<file path="config.mk">
export PLATFORM = asap7
export DESIGN_NAME = mem_port_arbiter
export DESIGN_NICKNAME = d
export VERILOG_FILES = /design/src/rtl/little_cpu_pkg.sv /design/src/rtl/mem_port_arbiter_rr_pick2.sv /design/src/rtl/mem_port_arbiter.sv
export SDC_FILE = /design/constraint.sdc
export NUM_CORES = 1
export LEC_CHECK = 0
export ABC_CLOCK_PERIOD_IN_PS = 740
export BUFFER_PORTS_ARGS = -buffer_cell BUFx2_ASAP7_75t_R
export CORE_MARGIN = 1.5
export CORE_UTILIZATION = 56
export CORNER = WC
export DETAILED_ROUTE_END_ITERATION = 12
export PLACE_DENSITY = 0.87
export SLEW_MARGIN = 20
export SYNTH_ARGS = -nofsm -noshare
export SYNTH_HDL_FRONTEND = slang
export SYNTH_SLANG_ARGS = --single-unit
export TNS_END_PERCENT = 1
</file>
<file path="constraint.sdc">
# times in ps, capacitances in fF
create_clock -name i_clk -period 740 [get_ports i_clk]
set_clock_uncertainty 15 [all_clocks]
set_input_delay 37 -clock i_clk [delete_from_list [all_inputs] [get_ports i_clk]]
set_output_delay 37 -clock i_clk [all_outputs]
set_load 5 [all_outputs]
</file>
<file path="src/rtl/little_cpu_pkg.sv">
// Shared types and constants for the little CPU memory-side blocks.
package little_cpu_pkg;

  // Arbiter sequencing: pick a requester, drive the memory, hand back the result.
  typedef enum logic [1:0] {
    IDLE   = 2'd0,
    ACCESS = 2'd1,
    DONE   = 2'd2
  } arb_state_t;

  // Encoding of the rw pins shared by requesters and memory.
  localparam logic RW_READ  = 1'b0;
  localparam logic RW_WRITE = 1'b1;

  // Default datapath widths (MDR/memory word and MAR/PC address).
  localparam int BITS_DEF = 16;
  localparam int AW_DEF   = 8;

endpackage

</file>
<file path="src/rtl/mem_port_arbiter_rr_pick2.sv">
// Combinational two-way round-robin selector: on a tie the requester that
// was not served last wins, otherwise whichever single requester is active.
module rr_pick2 (
  input  logic [1:0] req_i,
  input  logic       last_grant_i,
  output logic       grant_valid_o,
  output logic       grant_idx_o
);

  // Select the winner for the current cycle.
  always_comb begin
    // NOTE: every output gets a default first so no path through this block can infer a latch.
    grant_valid_o = |req_i;
    grant_idx_o   = 1'b0;
    if (req_i == 2'b11) begin
      grant_idx_o = ~last_grant_i;
    end else begin
      grant_idx_o = req_i[1];
    end
  end

endmodule

</file>
<file path="src/rtl/mem_port_arbiter.sv">
// Two-requester arbiter in front of the single-port memory. Requester 0 is
// the CPU MAR/MDR path, requester 1 the loader/debug port. One transaction
// at a time: IDLE picks a winner and latches its request, ACCESS drives the
// memory for 1 + MEM_WAIT cycles, DONE returns read data and pulses ack.
module mem_port_arbiter
  import little_cpu_pkg::*;
#(
  parameter int BITS     = BITS_DEF,
  parameter int AW       = AW_DEF,
  parameter int MEM_WAIT = 0
) (
  input  logic            i_clk,
  input  logic            i_rst,
  input  logic            i_r0_req,
  input  logic            i_r0_rw,
  input  logic [AW-1:0]   i_r0_addr,
  input  logic [BITS-1:0] i_r0_wdata,
  output logic            o_r0_ack,
  output logic [BITS-1:0] o_r0_rdata,
  input  logic            i_r1_req,
  input  logic            i_r1_rw,
  input  logic [AW-1:0]   i_r1_addr,
  input  logic [BITS-1:0] i_r1_wdata,
  output logic            o_r1_ack,
  output logic [BITS-1:0] o_r1_rdata,
  output logic            o_mem_rw,
  output logic [AW-1:0]   o_mem_addr,
  output logic [BITS-1:0] o_mem_wdata,
  input  logic [BITS-1:0] i_mem_rdata,
  output logic            o_busy
);

  // Index of the last ACCESS cycle; the wait counter runs 0..WAIT_LAST.
  localparam logic [3:0] WAIT_LAST = 4'(MEM_WAIT);

  arb_state_t      state_q;
  logic            last_grant_q;
  logic            gidx_q;
  logic            rw_q;
  logic            mem_rw_q;
  logic [3:0]      wait_q;
  logic [AW-1:0]   addr_q;
  logic [BITS-1:0] wdata_q;
  logic [BITS-1:0] r0_rdata_q;
  logic [BITS-1:0] r1_rdata_q;

  logic            grant_valid;
  logic            grant_idx;
  logic            done_read;

  rr_pick2 u_pick (
    .req_i         ({i_r1_req, i_r0_req}),
    .last_grant_i  (last_grant_q),
    .grant_valid_o (grant_valid),
    .grant_idx_o   (grant_idx)
  );

  // Arbitration FSM with request latches, wait counter and read-data capture.
  always_ff @(posedge i_clk) begin
    // NOTE: sequential state uses non-blocking assignments so every register samples pre-edge values.
    if (i_rst) begin
      state_q      <= IDLE;
      last_grant_q <= 1'b1;
      gidx_q       <= 1'b0;
      rw_q         <= RW_READ;
      mem_rw_q     <= 1'b0;
      wait_q       <= '0;
      addr_q       <= '0;
      wdata_q      <= '0;
      r0_rdata_q   <= '0;
      r1_rdata_q   <= '0;
    end else begin
      // The write strobe is only ever a single-cycle pulse.
      mem_rw_q <= 1'b0;
      unique case (state_q)
        IDLE: begin
          if (grant_valid) begin
            gidx_q   <= grant_idx;
            rw_q     <= grant_idx ? i_r1_rw    : i_r0_rw;
            mem_rw_q <= grant_idx ? i_r1_rw    : i_r0_rw;
            addr_q   <= grant_idx ? i_r1_addr  : i_r0_addr;
            wdata_q  <= grant_idx ? i_r1_wdata : i_r0_wdata;
            wait_q   <= '0;
            state_q  <= ACCESS;
          end
        end
        ACCESS: begin
          if (wait_q == WAIT_LAST) begin
            state_q <= DONE;
          end else begin
            wait_q <= wait_q + 4'd1;
          end
        end
        DONE: begin
          if (rw_q != RW_WRITE) begin
            if (gidx_q) r1_rdata_q <= i_mem_rdata;
            else        r0_rdata_q <= i_mem_rdata;
          end
          last_grant_q <= gidx_q;
          state_q      <= IDLE;
        end
        default: state_q <= IDLE;
      endcase
    end
  end

  // Read data is already valid on i_mem_rdata during DONE, so the requester
  // sees it in the ack cycle and from the register afterwards.
  assign done_read   = (state_q == DONE) && (rw_q == RW_READ);
  assign o_r0_rdata  = (done_read && !gidx_q) ? i_mem_rdata : r0_rdata_q;
  assign o_r1_rdata  = (done_read &&  gidx_q) ? i_mem_rdata : r1_rdata_q;

  assign o_r0_ack    = (state_q == DONE) && !gidx_q;
  assign o_r1_ack    = (state_q == DONE) &&  gidx_q;

  // Reset masks the strobe immediately so no write commits on the reset edge.
  assign o_mem_rw    = mem_rw_q & ~i_rst;
  assign o_mem_addr  = addr_q;
  assign o_mem_wdata = wdata_q;
  assign o_busy      = (state_q != IDLE);

endmodule
</file>
==> results.cfg, run 1 <==
[power]
clkPwrFrac = 0.236
peakVddDrop_v = 0.000953
internal_power_uw = 130
swShare = 0.320
seqPwrFrac = 0.482
combPwrFrac = 0.283
p_sw_uw = 61.7
power.leakage_uw = 0.814
power_density_nw_per_um2 = 3120

[run]
cap_violations = 0

[clock_tree]
postCtsSetupBuffers = 0
numCtsBuffers = 9
cts_resized = 0
clk_pin_slew_worst_paths_ps = 54
clk_latency_ps = 95
cts.path.max_buffers = 2
cts_hold_buf = 54
cts-root-buf = BUFx2
h-tree-depth = 3
cts_tree = built
cts.sinks = 66

[critical_path]
crit_required_ps = 688
path_class = flop to output port
path_cells = INVx3 -> OR4x1 -> BUFx3 -> NAND2x1 -> OA21x2 -> BUFx2
crit_buf_inv = 3
arrival_ps = 551
max_stage_delay_ps = 124
cp-start-kind = flop
crit_path_top_delay_cell = DFFHQNx1
critical_path.top_delay_family = buffers and inverters
end_kind = output port
cp_max_fo = 48

[route]
first_iter_violations = 115
finalWirelength_um = 1170
wl_per_cell_um = 1.92
via_per_inst = 6.67
num_vias = 4077
drc = 0
dr.pass1.iters = 4
drtAntennaViolNets = 0

[min_path]
hold_class = primary input to flop

[sta]
setup_tns_ps = 0
hold_violations = 0
setup_viol = 0
tightest_slew_ps = 239
fin_crit_sh = 0.814
relSlewSlack = 0.253
clock.fmax_ghz = 1.66
slew_viol_final = 0
rsz0062_at_grt = no
period_minus_slack_ps = 603
timing.hold.ws_ps = 8.26

[placement]
portBuffers = 129
place_congestion = 0.549
place_area_sq_um = 54.4
detailed_place_hpwl_um = 768

[layout]
regArea_sq_um = 19.2
final_cell_mix = BUFx2, DFFHQNx1, OA211x2
area_growth_pct = 26.4
antenna_cells = 0
layout_commonest_cell = BUFx2
multi_input_area_sq_um = 21.8
fillers = 402
finalNetCount = 608
drive_above_1_share = 0.608
fin_util = 0.725
fin_area_sq_um = 61.8

[die]
initial_core_util = 0.573
dieArea_sq_um = 152
io_pins = 130
die_h_um = 12.3
core_area_sq_um = 85.3
fp.dieW_um = 12.3
row_count = 34

[global_route]
grt_pass1_wl_um = 1710
grt.total_usage = 0.0848
grt_overflow = 0
grt_max_degree = 49
grt_pass1_vias = 3695

[yosys]
synth_seq_cells = 66
ys_types = 20
netlist_instances = 370
synth_seq_area_share = 0.394
syn_area_per_cell_sq_um = 0.132
syn-num-nets = 440
ys_warn_count = 1
synth_area_sq_um = 48.9

[status]
status = finished, final reports clean
## final cells by class
cell class                      instances  area share
Multi-Input combinational cell        208       0.353
Sequential cell                        66       0.311
Timing Repair Buffer                  219       0.259
Tap cell                               68      0.0321
Inverter                               34      0.0245
Clock buffer                           10      0.0125
Clock inverter                          6     0.00802
## cells by family after synthesis
group,Yosys count,synth area share
flops,66,0.394
simple gates,58,0.106
compound gates,150,0.339
buf+inv,96,0.160
## synth_stat cells
cell type | n | area share
BUFx3 | 4 | 0.0072
AND4x1 | 5 | 0.010
NOR2x1 | 5 | 0.0089
AND3x1 | 4 | 0.0072
AO22x1 | 26 | 0.070
AND5x1 | 1 | 0.0024
INVx1 | 33 | 0.030
OR4x1 | 2 | 0.0042
NAND2x1 | 35 | 0.063
AND2x2 | 2 | 0.0036
OAI21x1 | 2 | 0.0048
OR3x1 | 4 | 0.0072
DFFHQNx1 | 66 | 0.39
OA211x2 | 58 | 0.14
BUFx6f | 24 | 0.072
AO21x1 | 27 | 0.048
OA21x2 | 34 | 0.071
INVx3 | 1 | 0.0015
AOI21x1 | 3 | 0.0072
BUFx2 | 34 | 0.051
## worst paths after layout
kind	start	cells after the start	to	slack (ps)
setup / recovery	state_q[0]$_SDFFE_PP0P_	6	o_r1_rdata[5]	137
hold / removal	i_r0_addr[5]	4	o_mem_addr[5]$_SDFFE_PP0P_	8
setup reg to reg	state_q[1]$_SDFFE_PP0P_	4	wait_q[0]$_SDFFE_PP0P_	262
hold reg to reg	o_mem_wdata[14]$_SDFFE_PP0P_	2	o_mem_wdata[14]$_SDFFE_PP0P_	83
## power by group through the flow
stage	Combinational (uW)	Sequential, uW	Clock (uW)
2_1_floorplan	37.7	95.9	0
3_3_place_gp	47.4	96.3	0
3_5_place_dp	47.9	96.4	0
4_1_cts	51.9	92.8	45.9
5_1_grt	56.6	93.1	48.9
6_report	54.5	92.8	45.4
## per-layer routing
| layer | wire, um | part of all wire | vias to the layer above | GRT usage |
|---|---|---|---|---|
| M6 | 0 | 0 | 0 | 0 |
| M7 | 0 | 0 | - | 0 |
| M2 | 386 | 0.33 | 2076 | 0.171 |
| M4 | 197 | 0.17 | 67 | 0.0642 |
| M3 | 545 | 0.46 | 322 | 0.157 |
| M1 | - | - | 1612 | - |
| M5 | 45 | 0.038 | 0 | 0.0263 |
## worst min-delay path, stage by stage
cell    delay, ps
BUFx2          23
BUFx2          27
AO21x1         29
AO22x1         29
## flip-flops by register name (all words and copies together) (netlist names)
name	flops
last_grant_q	1
state_q	2
gidx_q	1
o_mem_wdata	16
wait_q	4
mem_rw_q	1
r0_rdata_q	16
o_mem_addr	8
r1_rdata_q	16
rw_q	1
## per-stage QoR
stage | power (uW) | std cells | setup slack, ps
2_1_floorplan | 134 | 370 | 329
3_3_place_gp | 144 | 511 | 264
3_5_place_dp | 144 | 511 | 257
4_1_cts | 191 | 581 | 143
5_1_grt | 199 | 611 | 112
6_report | 193 | 611 | 137
Power figures use the tool's default switching activity.
==> inputs of run 2 (changes only) <==
Settings changed: ABC_CLOCK_PERIOD_IN_PS 740 to 490, CORE_UTILIZATION 56 to 47, PLACE_DENSITY 0.87 to 0.79.
Clock period 740 ps to 490 ps, I/O delays scaled along.
==> results.cfg, run 2 (same netlist as run 1, synthesis figures left out) <==
[status]
status = finished, final reports clean

[global_route]
grt_pass1_vias = 3845
grt.total_usage = 0.0839
grt_max_degree = 38
grt_overflow = 0
grt_pass1_wl_um = 1930

[critical_path]
path_class = flop to output port
r2r-start = state_q[0]$_SDFFE_PP0P_
arrival_ps = 445
r2r_setup_slack_ps = 63
startpoint = state_q[0]$_SDFFE_PP0P_
crit_required_ps = 451
end_kind = output port
cp_max_fo = 6
cp-start-kind = flop

[route]
drtAntennaViolNets = 0
via_per_inst = 6.64
drt-m2-wl_um = 459
finalWirelength_um = 1250
drc = 0
wl_m3_um = 540
first_iter_violations = 83
num_vias = 4209
wl_m4_um = 214
dr.pass1.iters = 4
wl_per_cell_um = 1.97

[placement]
place_congestion = 0.557
portBuffers = 129
detailed_place_hpwl_um = 768
place_area_sq_um = 54.9
place_ws_ps = 53.7

[power]
power_density_nw_per_um2 = 4720
peakVddDrop_v = 0.00186
power.leakage_uw = 0.941
power_uw = 311

[min_path]
hp-start = i_rst
hold_class = primary input to flop

[layout]
antenna_cells = 0
drive_above_1_share = 0.634
final_cell_mix = BUFx2, DFFHQNx1, OA211x2
finalNetCount = 625
area_growth_pct = 34.7
fin_area_sq_um = 65.9
fin_util = 0.649
layout_commonest_cell = BUFx2

[sta]
fin_crit_sh = 0.988
clock.fmax_ghz = 2.06
slew_viol_final = 0
rsz0062_at_grt = yes
hold_violations = 0
timing.hold.ws_ps = 14.0
relSlewSlack = 0.605
setup_viol = 0
worst_slack_ps = 5.68
tightest_slew_ps = 126
period_minus_slack_ps = 484

[clock_tree]
h-tree-depth = 3
cts_tree = built
clk_latency_ps = 92
cts-root-buf = BUFx2
cts.sinks = 66
cts.path.max_buffers = 2
numCtsBuffers = 9
clk_pin_slew_worst_paths_ps = 47

[die]
fp.dieW_um = 13.2
core_area_sq_um = 101
dieArea_sq_um = 174
die_h_um = 13.2
initial_core_util = 0.482
io_pins = 130
row_count = 37

[run]
cap_violations = 0
-- run 2: per-stage QoR --
stage / std cells / TNS, ps
2_1_floorplan: 370 / 0
3_3_place_gp: 520 / 0
3_5_place_dp: 520 / 0
4_1_cts: 631 / -3.09
5_1_grt: 634 / -323
6_report: 634 / 0
-- run 2: final timing paths --
| path | end | depth (start not counted) |
|---|---|---|
| min | state_q[0]$_SDFFE_PP0P_ | 5 |
| max reg2reg | o_mem_wdata[7]$_SDFFE_PP0P_ | 5 |
| min reg2reg | o_mem_wdata[5]$_SDFFE_PP0P_ | 2 |
| max | o_r0_rdata[2] | 6 |
-- run 2: what timing repair did --
item / 4_1_cts / 5_1_grt
setup endpoints to repair: 32 / 32
pin swaps: 2 / 1
setup buffers: 3 / 1
resized for setup: 31 / 52
cloned: 6 / 1
hold endpoints to repair: 61 / 1
hold buffers: 86 / 1
-- run 2: layout make-up --
class                           count  area (sq um)
Clock buffer                       16          1.56
Sequential cell                    66          19.2
Inverter                           34          1.52
Fill cell                         426          35.6
Multi-Input combinational cell    208          22.2
Timing Repair Buffer              236          19.2
Tap cell                           74          2.16
-- run 2: power by group --
part | internal [uW] | leakage [uW] | total [uW] | switching [uW]
clock network | 39.4 | 0.0245 | 80.5 | 41.1
logic | 44.3 | 0.742 | 90.9 | 45.9
registers | 137 | 0.174 | 140 | 2.92
total | 220 | 0.941 | 311 | 89.9
-- run 2: metal layers --
metal,share of wire,track usage
M4,0.17,0.0603
M6,0,0
M7,0,0
M2,0.37,0.177
M3,0.43,0.151
M5,0.030,0.0267
-- run 2: critical path: stages (launching register included) --
cell and delay [ps]:
DFFHQNx1 98, INVx3 19, OR4x2 94, BUFx6f 51, NAND2x2 21, OA21x2 37, BUFx6f 29
